<file path="src/rtl/spi_flash_seq_if.sv">
// spi_flash_seq_if: host command bus, byte-engine handshake and flash-side
// status signals for the SPI flash command sequencer.
//   slave  - the sequencer (spi_flash_seq)
//   master - the host plus the SPI byte engine it talks to
// Signals:
//   cmd_valid/cmd_ready/cmd_op/cmd_addr/cmd_len  host command request
//   byte_start/byte_tx, byte_done/byte_rx         one-byte transfer handshake
//   spi_cs_n                                      flash chip select (active low)
//   rd_valid/rd_data                              received read bytes
//   busy/done/err                                 command status
interface spi_flash_seq_if;
    logic        cmd_valid;
    logic        cmd_ready;
    logic [1:0]  cmd_op;
    logic [23:0] cmd_addr;
    logic [7:0]  cmd_len;
    logic        byte_start;
    logic [7:0]  byte_tx;
    logic        byte_done;
    logic [7:0]  byte_rx;
    logic        spi_cs_n;
    logic        rd_valid;
    logic [7:0]  rd_data;
    logic        busy;
    logic        done;
    logic        err;

    modport slave (
        input  cmd_valid, cmd_op, cmd_addr, cmd_len, byte_done, byte_rx,
        output cmd_ready, byte_start, byte_tx, spi_cs_n, rd_valid, rd_data,
               busy, done, err
    );

    modport master (
        output cmd_valid, cmd_op, cmd_addr, cmd_len, byte_done, byte_rx,
        input  cmd_ready, byte_start, byte_tx, spi_cs_n, rd_valid, rd_data,
               busy, done, err
    );
endinterface

</file>
<file path="src/rtl/spi_flash_seq.sv">
// spi_flash_seq: sequences RDID / READ / RDSR commands to a SPI NOR flash
// through an external one-byte-at-a-time SPI byte engine.
// Ports:
//   clk    system clock, rising edge
//   reset  synchronous, active-high reset
//   bus    spi_flash_seq_if.slave (host command, byte engine, cs_n, read data,
//          busy/done/err status)
// Parameters:
//   CS_SETUP_CYC  cycles from spi_cs_n falling to the opcode byte_start
//   CS_HOLD_CYC   cycles spi_cs_n is held high after the last byte before done
module spi_flash_seq #(
    parameter int unsigned CS_SETUP_CYC = 2,
    parameter int unsigned CS_HOLD_CYC  = 2
) (
    input  logic            clk,
    input  logic            reset,
    spi_flash_seq_if.slave  bus
);

    typedef enum logic [2:0] {
        S_IDLE,
        S_CS_SETUP,
        S_SEND_OP,
        S_SEND_ADDR,
        S_READ,
        S_CS_HOLD,
        S_FINISH
    } state_t;

    localparam logic [1:0] OP_RDID = 2'b00;
    localparam logic [1:0] OP_READ = 2'b01;
    localparam logic [1:0] OP_RDSR = 2'b10;

    // Timer reload values; a zero-cycle setup/hold skips the timed state.
    localparam logic [15:0] SETUP_LOAD = (CS_SETUP_CYC == 0) ? 16'd0 : 16'(CS_SETUP_CYC - 1);
    localparam logic [15:0] HOLD_LOAD  = (CS_HOLD_CYC  == 0) ? 16'd0 : 16'(CS_HOLD_CYC  - 1);

    function automatic logic [7:0] opcode_of(input logic [1:0] op);
        case (op)
            OP_RDID: opcode_of = 8'h9F;
            OP_READ: opcode_of = 8'h03;
            OP_RDSR: opcode_of = 8'h05;
            default: opcode_of = 8'h00;
        endcase
    endfunction

    state_t      state_q, state_d;
    logic        cs_n_q, cs_n_d;
    logic        byte_start_q, byte_start_d;
    logic [7:0]  byte_tx_q, byte_tx_d;
    logic        rd_valid_q, rd_valid_d;
    logic [7:0]  rd_data_q, rd_data_d;
    logic        done_q, done_d;
    logic        err_q, err_d;
    logic [1:0]  op_q, op_d;
    logic [23:0] addr_q, addr_d;     // shifts left as address bytes go out
    logic [1:0]  aleft_q, aleft_d;   // address bytes still to send after the first
    logic [8:0]  rcnt_q, rcnt_d;     // read bytes remaining (256 when len==0)
    logic [15:0] tmr_q, tmr_d;       // cs setup / hold timer
    logic        wait_q, wait_d;     // a byte_start has been issued and not yet completed

    logic        xfer_done;

    // A byte_done only counts once its byte_start has gone out and while a
    // transfer phase is active; anything else is a stray pulse.
    assign xfer_done = bus.byte_done && wait_q &&
                       (state_q == S_SEND_OP || state_q == S_SEND_ADDR || state_q == S_READ);

    always_comb begin
        state_d      = state_q;
        cs_n_d       = cs_n_q;
        byte_start_d = 1'b0;
        byte_tx_d    = byte_tx_q;
        rd_valid_d   = 1'b0;
        rd_data_d    = rd_data_q;
        done_d       = 1'b0;
        err_d        = 1'b0;
        op_d         = op_q;
        addr_d       = addr_q;
        aleft_d      = aleft_q;
        rcnt_d       = rcnt_q;
        tmr_d        = tmr_q;
        wait_d       = wait_q | byte_start_q;
        if (xfer_done) begin
            wait_d = 1'b0;
        end

        case (state_q)
            S_IDLE: begin
                if (bus.cmd_valid) begin
                    op_d   = bus.cmd_op;
                    addr_d = bus.cmd_addr;
                    case (bus.cmd_op)
                        OP_RDID: rcnt_d = 9'd3;
                        OP_RDSR: rcnt_d = 9'd1;
                        default: rcnt_d = (bus.cmd_len == 8'd0) ? 9'd256 : {1'b0, bus.cmd_len};
                    endcase
                    if (bus.cmd_op == 2'b11) begin
                        // Reserved op: never touch the flash, report and finish.
                        state_d = S_FINISH;
                        done_d  = 1'b1;
                        err_d   = 1'b1;
                    end else begin
                        cs_n_d = 1'b0;
                        if (CS_SETUP_CYC == 0) begin
                            byte_start_d = 1'b1;
                            byte_tx_d    = opcode_of(bus.cmd_op);
                            state_d      = S_SEND_OP;
                        end else begin
                            tmr_d   = SETUP_LOAD;
                            state_d = S_CS_SETUP;
                        end
                    end
                end
            end

            S_CS_SETUP: begin
                if (tmr_q == 16'd0) begin
                    byte_start_d = 1'b1;
                    byte_tx_d    = opcode_of(op_q);
                    state_d      = S_SEND_OP;
                end else begin
                    tmr_d = tmr_q - 16'd1;
                end
            end

            S_SEND_OP: begin
                if (xfer_done) begin
                    byte_start_d = 1'b1;
                    if (op_q == OP_READ) begin
                        byte_tx_d = addr_q[23:16];
                        addr_d    = {addr_q[15:0], 8'h00};
                        aleft_d   = 2'd2;
                        state_d   = S_SEND_ADDR;
                    end else begin
                        byte_tx_d = 8'h00;
                        state_d   = S_READ;
                    end
                end
            end

            S_SEND_ADDR: begin
                if (xfer_done) begin
                    byte_start_d = 1'b1;
                    if (aleft_q == 2'd0) begin
                        byte_tx_d = 8'h00;
                        state_d   = S_READ;
                    end else begin
                        byte_tx_d = addr_q[23:16];
                        addr_d    = {addr_q[15:0], 8'h00};
                        aleft_d   = aleft_q - 2'd1;
                    end
                end
            end

            S_READ: begin
                if (xfer_done) begin
                    rd_data_d  = bus.byte_rx;
                    rd_valid_d = 1'b1;
                    rcnt_d     = rcnt_q - 9'd1;
                    if (rcnt_q == 9'd1) begin
                        // Last byte: cs_n rises together with its rd_valid.
                        cs_n_d = 1'b1;
                        if (CS_HOLD_CYC == 0) begin
                            done_d  = 1'b1;
                            state_d = S_FINISH;
                        end else begin
                            tmr_d   = HOLD_LOAD;
                            state_d = S_CS_HOLD;
                        end
                    end else begin
                        byte_start_d = 1'b1;
                        byte_tx_d    = 8'h00;
                    end
                end
            end

            S_CS_HOLD: begin
                if (tmr_q == 16'd0) begin
                    done_d  = 1'b1;
                    state_d = S_FINISH;
                end else begin
                    tmr_d = tmr_q - 16'd1;
                end
            end

            S_FINISH: begin
                state_d = S_IDLE;
            end

            default: begin
                state_d = S_IDLE;
                cs_n_d  = 1'b1;
            end
        endcase
    end

    always_ff @(posedge clk) begin
        if (reset) begin
            state_q      <= S_IDLE;
            cs_n_q       <= 1'b1;
            byte_start_q <= 1'b0;
            byte_tx_q    <= 8'h00;
            rd_valid_q   <= 1'b0;
            rd_data_q    <= 8'h00;
            done_q       <= 1'b0;
            err_q        <= 1'b0;
            op_q         <= 2'b00;
            addr_q       <= 24'h0;
            aleft_q      <= 2'd0;
            rcnt_q       <= 9'd0;
            tmr_q        <= 16'd0;
            wait_q       <= 1'b0;
        end else begin
            state_q      <= state_d;
            cs_n_q       <= cs_n_d;
            byte_start_q <= byte_start_d;
            byte_tx_q    <= byte_tx_d;
            rd_valid_q   <= rd_valid_d;
            rd_data_q    <= rd_data_d;
            done_q       <= done_d;
            err_q        <= err_d;
            op_q         <= op_d;
            addr_q       <= addr_d;
            aleft_q      <= aleft_d;
            rcnt_q       <= rcnt_d;
            tmr_q        <= tmr_d;
            wait_q       <= wait_d;
        end
    end

    // cmd_ready is held low while reset is asserted, high in IDLE otherwise.
    assign bus.cmd_ready  = (state_q == S_IDLE) && !reset;
    assign bus.busy       = (state_q != S_IDLE);
    assign bus.spi_cs_n   = cs_n_q;
    assign bus.byte_start = byte_start_q;
    assign bus.byte_tx    = byte_tx_q;
    assign bus.rd_valid   = rd_valid_q;
    assign bus.rd_data    = rd_data_q;
    assign bus.done       = done_q;
    assign bus.err        = err_q;

endmodule

</file>
<file path="src/flat_wrapper.sv">
// flat-port wrapper written by rule: the top's interface ports become plain ports
module spi_flash_seq_flat 
#(
    parameter int unsigned CS_SETUP_CYC = 2,
    parameter int unsigned CS_HOLD_CYC  = 2
)
  (clk, reset, bus_cmd_valid, bus_cmd_op, bus_cmd_addr, bus_cmd_len, bus_byte_done, bus_byte_rx, bus_cmd_ready, bus_byte_start, bus_byte_tx, bus_spi_cs_n, bus_rd_valid, bus_rd_data, bus_busy, bus_done, bus_err);
  spi_flash_seq_if bus_i ();
  input  logic clk;
  input  logic reset;
  input wire logic [$bits(bus_i.cmd_valid)-1:0] bus_cmd_valid;
  input wire logic [$bits(bus_i.cmd_op)-1:0] bus_cmd_op;
  input wire logic [$bits(bus_i.cmd_addr)-1:0] bus_cmd_addr;
  input wire logic [$bits(bus_i.cmd_len)-1:0] bus_cmd_len;
  input wire logic [$bits(bus_i.byte_done)-1:0] bus_byte_done;
  input wire logic [$bits(bus_i.byte_rx)-1:0] bus_byte_rx;
  output wire logic [$bits(bus_i.cmd_ready)-1:0] bus_cmd_ready;
  output wire logic [$bits(bus_i.byte_start)-1:0] bus_byte_start;
  output wire logic [$bits(bus_i.byte_tx)-1:0] bus_byte_tx;
  output wire logic [$bits(bus_i.spi_cs_n)-1:0] bus_spi_cs_n;
  output wire logic [$bits(bus_i.rd_valid)-1:0] bus_rd_valid;
  output wire logic [$bits(bus_i.rd_data)-1:0] bus_rd_data;
  output wire logic [$bits(bus_i.busy)-1:0] bus_busy;
  output wire logic [$bits(bus_i.done)-1:0] bus_done;
  output wire logic [$bits(bus_i.err)-1:0] bus_err;
  assign bus_i.cmd_valid = bus_cmd_valid;
  assign bus_i.cmd_op = bus_cmd_op;
  assign bus_i.cmd_addr = bus_cmd_addr;
  assign bus_i.cmd_len = bus_cmd_len;
  assign bus_i.byte_done = bus_byte_done;
  assign bus_i.byte_rx = bus_byte_rx;
  assign bus_cmd_ready = bus_i.cmd_ready;
  assign bus_byte_start = bus_i.byte_start;
  assign bus_byte_tx = bus_i.byte_tx;
  assign bus_spi_cs_n = bus_i.spi_cs_n;
  assign bus_rd_valid = bus_i.rd_valid;
  assign bus_rd_data = bus_i.rd_data;
  assign bus_busy = bus_i.busy;
  assign bus_done = bus_i.done;
  assign bus_err = bus_i.err;
  spi_flash_seq #(.CS_SETUP_CYC(CS_SETUP_CYC), .CS_HOLD_CYC(CS_HOLD_CYC)) u_core (.clk(clk), .reset(reset), .bus(bus_i));
endmodule
</file>
<file path="config.mk">
export PLATFORM = ihp-sg13g2
export DESIGN_NAME = spi_flash_seq_flat
export DESIGN_NICKNAME = d
export VERILOG_FILES = /design/src/rtl/spi_flash_seq_if.sv /design/src/rtl/spi_flash_seq.sv /design/src/flat_wrapper.sv
export SDC_FILE = /design/constraint.sdc
export NUM_CORES = 1
export LEC_CHECK = 0
export BUFFER_PORTS_ARGS = -buffer_cell sg13g2_buf_1
export CAP_MARGIN = 40
export CORE_ASPECT_RATIO = 0.75
export CORE_MARGIN = 20
export CORE_UTILIZATION = 50
export CTS_CLUSTER_SIZE = 4
export DETAILED_ROUTE_END_ITERATION = 7
export HOLD_SLACK_MARGIN = 0.15
export PLACE_DENSITY = 0.72
export SLEW_MARGIN = 20
export SYNTH_ARGS = -nofsm -noshare
export SYNTH_HDL_FRONTEND = slang
export SYNTH_SLANG_ARGS = --single-unit
export TNS_END_PERCENT = 5
</file>
<file path="constraint.sdc">
create_clock -name clk -period 1.6 [get_ports clk]
set_clock_uncertainty 0.15 [all_clocks]
set_input_delay 0.32 -clock clk [delete_from_list [all_inputs] [get_ports clk]]
set_output_delay 0.32 -clock clk [all_outputs]
set_load 0.005 [all_outputs]
</file>
==> results of run 1 <==
[where the power goes]
group / switching, mW / internal [mW] / total, mW
logic: 1.46 / 1.08 / 2.54
registers: 0.221 / 3.30 / 3.52
clock network: 0.646 / 1.50 / 2.14
total: 2.33 / 5.87 / 8.20
[how the worst max path moves through the flow]
| stage | depth (start not counted) | slack, ns | to |
|---|---|---|---|
| after floorplan | 6 | 0.17 | u_core.tmr_q[9]$_SDFFE_PP0P_ |
| after global placement | 7 | 0.08 | u_core.addr_q[22]$_SDFFE_PP0P_ |
| after detailed placement | 7 | 0.04 | u_core.addr_q[22]$_SDFFE_PP0P_ |
| after CTS | 5 | 0.002 | bus_cmd_ready |
| after global routing | 5 | -0.04 | bus_cmd_ready |
| final | 5 | 0.04 | bus_cmd_ready |
[worst reg2reg max path: cells and delay by family, from the launching register on]
family / cells / stage delay, ns
AND/OR/NAND/NOR: 3 / 0.61
flip-flops: 1 / 0.18
AO/OA/AOI/OAI: 2 / 0.36
buffers and inverters: 1 / 0.10
[cell type report]
cell class              count  area share
flip-flops and latches     78       0.365
multi-input cells         362       0.350
repair buffers            165       0.145
clock buffers              17      0.0715
tie cells                  78      0.0540
inverters                  27      0.0140
clock inverters             2     0.00104
[cell families (layout without fill, tap and decap cells)]
logic type	Yosys count	after routing	synth area share
AND/OR/NAND/NOR	205	205	0.236
AO/OA/AOI/OAI	139	139	0.179
flip-flops	78	78	0.478
buffers and inverters	74	211	0.0656
multiplexers	18	18	0.0409
other	1	78	0.000909
[per-stage QoR]
step | utilization | power (mW) | setup TNS, ns | area, µm² | hold WS (ns)
2_1_floorplan | - | 5.16 | 0 | 8550 | 0.118
3_3_place_gp | 0.603 | 5.83 | 0 | 9280 | 0.135
3_5_place_dp | 0.603 | 5.92 | 0 | 9280 | 0.135
4_1_cts | 0.678 | 8.16 | 0 | 10400 | 0.151
5_1_grt | 0.681 | 8.61 | -0.0971 | 10500 | 0.163
6_report | 0.681 | 8.20 | 0 | 10500 | 0.148
[cells in the final DEF, fill, tap and decap left out, types with 14 or more instances in the layout]
master and n:
buf_1 125, tiehi 78, dfrbpq_1 77, a21oi_1 66, nor3_1 47, nand2_1 42, o21ai_1 34, inv_1 29
nor2_1 27, a221oi_1 24, dlygate4sd3_1 24, nand4_1 20, mux2_1 18, buf_16 16, nand2b_1 14, and2_1 14
[routing by layer]
layer,share of wire,GRT usage,routed length (µm),up-vias
Metal2,0.49,0.207,8650,1973
Metal3,0.49,0.152,8670,70
Metal4,0.022,0.000494,383,2
Metal1,-,-,-,2256
Metal5,0.00073,0,13,-
[sequential cells by signal, summed over array words and instances, names as in the netlist]
| signal | cells |
|---|---|
| u_core.op_q | 2 |
| u_core.tmr_q | 16 |
| u_core.bus.byte_tx | 8 |
| u_core.bus.err | 1 |
| u_core.bus.byte_start | 1 |
| u_core.bus.rd_valid | 1 |
| u_core.bus.spi_cs_n | 1 |
| u_core.addr_q | 24 |
| u_core.aleft_q | 2 |
| u_core.wait_q | 1 |
| u_core.state_q | 3 |
| u_core.bus.done | 1 |
| u_core.rcnt_q | 9 |
| u_core.bus.rd_data | 8 |
[what timing repair did]
| item | CTS | global route |
|---|---|---|
| endpoints found under the setup margin | 1 | 48 |
| hold buffers | 24 | 0 |
| cloned | 0 | 0 |
| hold endpoints to repair | 24 | 0 |
| pin swaps | 0 | 6 |
| gates resized for setup | 1 | 6 |
| setup buffers | 0 | 2 |
==> out/summary.txt, run 1 <==
critical path cell sequence - nor2_1, buf_2, nand2_1, nor2_1, buf_1
H-tree Lvls - 4
first-pass GRT wire length - 28.3 mm
Initial Util - 0.519
area share of the largest cell type after synthesis - 0.478
Root Driver - buf_8
pins over their fanout limit - 1
Die ar. - 27800 µm²
final worst slack - 0.0434 ns
Max Freq - 0.642 GHz
post-place setup slack - 0.0374 ns
final hold violation count - 0
CTS sink cnt - 78
DR vias - 4301
period utilization - 0.973
worst hold path type - reg2reg
I/O pin cnt - 69
CTS Buf Count - 17
Hold EP - u_core.bus.rd_data[7]$_SDFFE_PP0P_
Chip Width - 186 µm
CP max FO - 8
VDD IR-drop max - 18.8 mV
delay-heaviest family, CP - simple AND/OR/NAND/NOR gates
core footprint - 15400 µm²
Rows - 28
1st-iter DRT viols - 244
Yosys reg bits - 78
initial antenna violation count - 0
flip-flop and latch area - 3820 µm²
CTS clk-pin slew, worst paths - 0.03 ns
Slew @ Worst Pin - 0.347 ns
CP dominant cell by count - nor2_1
P_leak - 375 nW
failing checks - fanout limit
Tot GR Track Use - 0.0883
syn avg cell area - 15.5 µm²
CTS tree - built
Distinct cells, synth - 31
Worst setup SP type - flip-flop
Pre-Repair DR Iteration Count - 4
share of cells above drive strength 1 - 0.0617
ys flop type - dfrbpq_1
RSZ-0062 raised after global routing - true
Placer Congestion - 0.550
origin of the critical flop-to-flop path - u_core.rcnt_q[2]$_SDFFE_PP0P_
worst path required time - 1.13 ns
most common cell in the netlist - dfrbpq_1
Final min period - 1.56 ns
number of routed nets with antenna violations - 0
Ys Warns - 1
synthesized cell area - 7990 µm²
Worst R2R Path Depth - 6
Worst Hold Depth - 2
Area Growth Syn to Fin - 31.2%
Final Max Slew Viols - 0
GRT overflow - 0
Clock Path Buffers - 2
total of max-cap violations - 0
pwr dens - 783 nW/µm²
clock latency on the worst-skew pair - 0.30 ns
DRT Wirelength - 17.7 mm
vias per std cell - 5.90
Layout fillers - 740
vias in the first global route - 4589
# setup viols final - 0
area of the multi-input gates - 3660 µm²
Detailed Place HPWL - 13.3 mm
ANT cells - 0
sequential area share after synthesis - 0.478
status - finished, violations left
pin count of the biggest net entering global routing - 17
Synth area leaders - dfrbpq_1 48%, a21oi_1 7.6%, nor3_1 5.5%, a221oi_1 4.4%, mux2_1 4.1%
wire per inst - 24.3 µm
Die Y - 149 µm
FF-to-FF setup slack - 0.05 ns
CP max stage cell - dfrbpq_1
CP max stage delay - 0.23 ns
# port buffers - 68
Synth area leader - dfrbpq_1
CP endpoint kind - primary output
WP buf/inv - 2
CP arrival - 1.09 ns
Inst Count DP - 684
worst rel slew slack - 0.862
top cells by count, synth - 78 x dfrbpq_1, 67 x a21oi_1, 48 x nor3_1
nets - 775
non-filler cells, final - 729
hold path start - u_core.bus.rd_data[7]$_SDFFE_PP0P_
n_taps - 0
Critical Path Start - u_core.state_q[0]$_SDFFE_PP0P_
CP Class - reg2out
DR DRC count - 0
post-synthesis cell count - 515
FF-to-FF End - u_core.tmr_q[2]$_SDFFE_PP0P_
No activity file was read; power rests on OpenSTA's default activity.
==> inputs of run 2 (changes only) <==
Settings changed: BUFFER_PORTS_ARGS -buffer_cell sg13g2_buf_1 to default, DONT_BUFFER_PORTS from default to 1, PLACE_DENSITY 0.72 to 0.67.
==> out/summary.txt, run 2 (synthesis results as in run 1) <==
status - finished, violations left
failing checks - fanout limit, setup timing
n_taps - 0 (unchanged)
CTS tree - built
Metal3 routed WL - 9.05 mm (+4.4%)
pins over their fanout limit - 2 (+1)
commonest non-fill, non-tap cell in the layout - tiehi
DRT Wirelength - 18.0 mm (+1.4%)
Inst Count DP - 607 (-11%)
DR vias - 4264 (-0.86%)
Area Growth Syn to Fin - 29.4%
critical path depth - 6 (+1)
Clock Path Buffers - 2 (unchanged)
most flop-heavy register - u_core.addr_q
initial antenna violation count - 0 (unchanged)
Die ar. - 27800 µm² (unchanged)
non-filler cells, final - 682 (-6.4%)
first-pass GRT wire length - 25.9 mm (-8.3%)
Root Driver - buf_8
origin of the critical flop-to-flop path - u_core.state_q[0]$_SDFFE_PP0P_
Metal4 wire len - 596 µm (+56%)
CTS Buf Count - 17 (unchanged)
RSZ-0062 raised after global routing - true
max FFs per register - 24 (unchanged)
number of routed nets with antenna violations - 0 (unchanged)
vias per std cell - 6.25 (+6.0%)
CP arrival - 1.64 ns (+0.55 ns)
pwr dens - 800 nW/µm² (+2.2%)
Worst R2R Path Depth - 6 (unchanged)
top flop regs - u_core.addr_q (24), u_core.tmr_q (16), u_core.rcnt_q (9)
worst path required time - 1.63 ns (+0.50 ns)
period utilization - 1.01 (+0.0323)
P_leak - 388 nW (+3.5%)
Slew @ Worst Pin - 0.425 ns (+0.0778 ns)
final worst slack - -0.00833 ns (-0.0517 ns)
Worst setup endpoint - u_core.op_q[1]$_SDFFE_PP0P_
CP max stage cell - dlygate4sd3_1
total of max-cap violations - 0 (unchanged)
I/O pin cnt - 69 (unchanged)
critical path cell sequence - nor2_1, buf_8, nand3_1, mux2_1, and2_1, dlygate4sd3_1
delay-heaviest family, CP - buffers and inverters
vias in the first global route - 4051 (-12%)
Die Y - 149 µm (unchanged)
CTS clk-pin slew, worst paths - 0.03 ns (about the same)
Rows - 28 (unchanged)
final hold violation count - 0 (unchanged)
ANT cells - 0 (unchanged)
FF-to-FF setup slack - -0.008 ns (-0.06 ns)
worst rel slew slack - 0.831 (-0.0310)
hold_ws - 0.132 ns (-0.0155 ns)
CTS sink cnt - 78 (unchanged)
VDD IR-drop max - 17.4 mV (-7.2%)
most frequent cells in the layout - 78 x tiehi, 74 x dfrbpq_1, 66 x a21oi_1
placed cell area - 8670 µm² (-6.6%)
Final min period - 1.61 ns (+0.0517 ns)
H-tree Lvls - 4 (unchanged)
Pre-Repair DR Iteration Count - 5 (+1)
Layout fillers - 737 (-0.41%)
Chip Width - 186 µm (unchanged)
worst hold path type - in2reg
1st-iter DRT viols - 250 (+2.5%)
GRT overflow - 0 (unchanged)
CP endpoint kind - flip-flop
FF-to-FF End - u_core.op_q[1]$_SDFFE_PP0P_
pin count of the biggest net entering global routing - 73 (+56)
core footprint - 15400 µm² (unchanged)
CP max FO - 7 (-1)
Initial Util - 0.519 (unchanged)
clock latency on the worst-skew pair - 0.30 ns (about the same)
DR DRC count - 0 (unchanged)
Metal2 WL - 8.31 mm (-3.9%)
wire per inst - 26.3 µm (+8.3%)
Placer Congestion - 0.541 (-1.6%)
Detailed Place HPWL - 12.7 mm (-4.2%)
# setup viols final - 3 (+3)
nets - 728 (-6.1%)
# port buffers - 0 (-100%)
WP buf/inv - 2 (unchanged)
CP max stage delay - 0.36 ns (+0.13 ns)
Critical Path Start - u_core.state_q[0]$_SDFFE_PP0P_
Final Max Slew Viols - 0 (unchanged)
Tot GR Track Use - 0.0821 (-0.00624)
Max Freq - 0.622 GHz (-3.2%)
share of cells above drive strength 1 - 0.0674 (+0.00572)
Worst setup SP type - flip-flop
CP Class - reg2reg
final instance area - 10300 µm² (-1.3%)
-- run 2: worst min path at each step --
stage	from	to	slack [ns]	cells after the start
2_1_floorplan	u_core.addr_q[21]$_SDFFE_PP0P_	u_core.bus.byte_tx[5]$_SDFFE_PP0P_	0.12	2
3_3_place_gp	u_core.addr_q[14]$_SDFFE_PP0P_	u_core.addr_q[14]$_SDFFE_PP0P_	0.13	2
3_5_place_dp	u_core.addr_q[15]$_SDFFE_PP0P_	u_core.addr_q[15]$_SDFFE_PP0P_	0.14	2
4_1_cts	reset	u_core.rcnt_q[8]$_SDFFE_PP0P_	-0.05	1
5_1_grt	bus_cmd_addr[9]	u_core.addr_q[9]$_SDFFE_PP0P_	0.14	3
6_report	bus_cmd_addr[9]	u_core.addr_q[9]$_SDFFE_PP0P_	0.13	3
-- run 2: power breakdown --
part / switching [mW] / internal (mW) / total, mW
logic: 1.49 / 1.11 / 2.60
clock network: 0.640 / 1.50 / 2.14
registers: 0.232 / 3.30 / 3.53
total: 2.37 / 5.91 / 8.27
-- run 2: layout make-up --
type	instances	area, µm²	area share
flip-flops and latches	78	3830	0.370
multi-input cells	362	3660	0.354
repair buffers	118	1380	0.133
clock buffers	17	749	0.0725
tie cells	78	566	0.0547
inverters	27	149	0.0144
clock inverters	2	10.9	0.00105
-- run 2: worst reg2reg max path, stage by stage, from the launching register on --
cell           delay (ns)
dfrbpq_1             0.24
nor2_1               0.19
buf_8                0.13
nand3_1              0.16
mux2_1               0.17
and2_1               0.08
dlygate4sd3_1        0.36
-- run 2: metal layers --
| metal | global-route usage | part of all wire | vias to the layer above |
|---|---|---|---|
| Metal5 | 0 | 0 | - |
| Metal4 | 0.000659 | 0.033 | 0 |
| Metal3 | 0.154 | 0.50 | 126 |
| Metal2 | 0.176 | 0.46 | 1983 |
| Metal1 | - | - | 2155 |
-- run 2: through the flow --
stage,TNS [ns],util,worst slack [ns],power (mW)
floorplan,0,-,0.174,5.16
global placement,0,0.563,0.0918,5.71
detailed placement,0,0.563,0.0571,5.78
CTS,0,0.622,0.0142,7.98
global route,-0.647,0.672,-0.0713,8.64
finish,-0.00993,0.672,-0.00833,8.27
-- run 2: timing repair --
action / 4_1_cts / 5_1_grt
gates cloned: 0 / 0
gates resized for setup: 1 / 13
endpoints found under the setup margin: 1 / 35
setup buffers: 0 / 10
hold buffers: 9 / 38
pin swaps: 0 / 14
hold endpoints to repair: 76 / 70
==> inputs of run 3 (changes only) <==
Settings changed: ABC_AREA from default to 1, SKIP_CTS_REPAIR_TIMING from default to 1.
==> out/summary.txt, run 3 <==
final hold violation count - 31 (+31)
Yosys reg bits - 78 (unchanged)
Metal3 routed WL - 7.53 mm (-17%)
share of cells above drive strength 1 - 0.0769 (+0.00947)
top cells by count, synth - 95 x a21oi_1, 78 x dfrbpq_1, 76 x nand2_1
failing checks - hold timing, fanout limit, setup timing
pins over their fanout limit - 1 (-1)
commonest non-fill, non-tap cell in the layout - a21oi_1
Pre-Repair DR Iteration Count - 4 (-1)
sequential area share after synthesis - 0.499 (+0.0205)
Tot GR Track Use - 0.0751 (-0.00700)
ys flop type - dfrbpq_1
Ys Warns - 1 (unchanged)
post-synthesis cell count - 537 (+4.3%)
placed cell area - 8600 µm² (-0.80%)
Chip Width - 183 µm (-1.6%)
n_taps - 0 (unchanged)
Metal4 wire len - 314 µm (-47%)
DR DRC count - 0 (unchanged)
Rows - 27 (-3.6%)
worst rel slew slack - 0.901 (+0.0708)
Initial Util - 0.526 (+0.00752)
Detailed Place HPWL - 11.6 mm (-8.6%)
worst path required time - 1.62 ns (about the same)
non-filler cells, final - 715 (+4.8%)
final worst slack - -0.115 ns (-0.106 ns)
Worst setup SP type - flip-flop
number of routed nets with antenna violations - 0 (unchanged)
Clock Path Buffers - 2 (unchanged)
synthesized cell area - 7660 µm² (-4.1%)
CTS clk-pin slew, worst paths - 0.03 ns (about the same)
GRT overflow - 0 (unchanged)
Max Freq - 0.583 GHz (-6.2%)
clock latency on the worst-skew pair - 0.29 ns (about the same)
Final Max Slew Viols - 0 (unchanged)
final instance area - 9920 µm² (-4.1%)
# port buffers - 0 (unchanged)
top flop regs - u_core.addr_q (24), u_core.tmr_q (16), u_core.rcnt_q (9)
Placer Congestion - 0.533 (-1.4%)
Synth area leaders - dfrbpq_1 50%, a21oi_1 11%, nand2_1 7.2%, o21ai_1 7.0%, inv_1 4.2%
P_leak - 350 nW (-9.8%)
# setup viols final - 27 (+24)
I/O pin cnt - 69 (unchanged)
Final min period - 1.71 ns (+0.106 ns)
status - finished, violations left
area of the multi-input gates - 3260 µm² (-11%)
area share of the largest cell type after synthesis - 0.499 (+0.0205)
first-pass GRT wire length - 23.1 mm (-11%)
CP Class - reg2reg
Inst Count DP - 664 (+9.4%)
H-tree Lvls - 4 (unchanged)
CTS Buf Count - 17 (unchanged)
1st-iter DRT viols - 195 (-22%)
initial antenna violation count - 0 (unchanged)
DR vias - 3946 (-7.5%)
syn avg cell area - 14.3 µm² (-8.0%)
period utilization - 1.07 (+0.0664)
CTS tree - built
Total Power - 9.26 mW (+12%)
nets - 761 (+4.5%)
Synth area leader - dfrbpq_1
pin count of the biggest net entering global routing - 35 (-52%)
core footprint - 14500 µm² (-5.5%)
CTS sink cnt - 78 (unchanged)
Die ar. - 26900 µm² (-3.1%)
Slew @ Worst Pin - 0.247 ns (-0.178 ns)
total of max-cap violations - 0 (unchanged)
Die Y - 147 µm (-1.5%)
Metal2 WL - 7.72 mm (-7.1%)
Distinct cells, synth - 25 (-19%)
most frequent cells in the layout - 94 x a21oi_1, 78 x tiehi, 77 x dfrbpq_1
ANT cells - 0 (unchanged)
Layout fillers - 730 (-0.95%)
CP endpoint kind - flip-flop
pwr dens - 933 nW/µm² (+17%)
hold_ws - -0.0687 ns (-0.201 ns)
Root Driver - buf_8
max FFs per register - 24 (unchanged)
RSZ-0062 raised after global routing - true
VDD IR-drop max - 19.0 mV (+9.0%)
flip-flop and latch area - 3820 µm² (-0.14%)
CP arrival - 1.73 ns (+0.09 ns)
post-place setup slack - -0.141 ns (-0.198 ns)
worst hold path type - in2reg
vias per std cell - 5.52 (-12%)
wire per inst - 21.8 µm (-17%)
vias in the first global route - 3844 (-5.1%)
Area Growth Syn to Fin - 29.5% (about the same)
CP max FO - 7 (unchanged)
most flop-heavy register - u_core.addr_q
most common cell in the netlist - a21oi_1
final core occ - 0.682 (+0.0101)
DRT Wirelength - 15.6 mm (-13%)
-- run 3: cell count changes after synthesis, moves of 15 or more --
cell,previous run,this run
a21oi_1,67,95
a221oi_1,24,4
buf_1,35,20
inv_1,27,59
mux2_1,18,0
nand2_1,43,76
nand4_1,20,1
nor2b_1,4,33
nor3_1,48,19
o21ai_1,34,59
-- run 3: final cells by class --
type | count | share of cell area
sequential | 78 | 0.385
clock buffer | 17 | 0.0755
multi-input combinational | 369 | 0.329
timing repair buffer | 111 | 0.119
tie | 78 | 0.0571
clock inverter | 2 | 0.00110
inverter | 60 | 0.0335
-- run 3: logic make-up (layout without fill, tap and decap cells) --
logic type / Yosys count / count (layout) / share of synthesized area
XOR/XNOR: 2 / 2 / 0.00379
AND/OR/NAND/NOR: 202 / 202 / 0.218
AO/OA/AOI/OAI: 165 / 165 / 0.201
buffers and inverters: 89 / 190 / 0.0777
flip-flops: 78 / 78 / 0.499
other: 1 / 78 / 0.000947
-- run 3: power breakdown --
group,internal (mW),switching (mW)
Sequential,3.52,0.267
Combinational,1.34,1.99
Clock,1.50,0.638
-- run 3: final timing paths --
kind                            cells past startpoint                             end                           from  slack [ns]
worst min-delay path                                1   u_core.rcnt_q[5]$_SDFFE_PP0P_                          reset       -0.07
worst max register to register                     12  u_core.state_q[2]$_SDFFE_PP0P_   u_core.tmr_q[0]$_SDFFE_PP0P_       -0.11
worst max-delay path                               12  u_core.state_q[2]$_SDFFE_PP0P_   u_core.tmr_q[0]$_SDFFE_PP0P_       -0.11
worst min register to register                      2   u_core.tmr_q[15]$_SDFFE_PP0P_  u_core.tmr_q[15]$_SDFFE_PP0P_        0.16
-- run 3: worst max-delay path: stages (launching register included) --
cell	delay, ns
dfrbpq_2	0.18
nor2_2	0.06
nand4_1	0.17
nor3_2	0.12
nand3_1	0.15
nor3_2	0.10
nand3_1	0.12
nor3_2	0.12
buf_1	0.11
inv_1	0.05
nand2_2	0.08
nand3_1	0.10
a21oi_1	0.09
-- run 3: per-layer routing --
| metal | share of wire | vias to the layer above | track usage |
|---|---|---|---|
| Metal5 | 0 | - | 0 |
| Metal4 | 0.020 | 0 | 0 |
| Metal3 | 0.48 | 67 | 0.136 |
| Metal2 | 0.50 | 1757 | 0.168 |
| Metal1 | - | 2122 | - |
-- run 3: stage by stage --
| step | hold WS, ns | TNS (ns) |
|---|---|---|
| floorplan | 0.115 | -3.24 |
| global placement | 0.128 | -1.27 |
| detailed placement | 0.143 | -2.76 |
| CTS | -0.0777 | -3.08 |
| global route | -0.0757 | -7.42 |
| finish | -0.0687 | -2.27 |
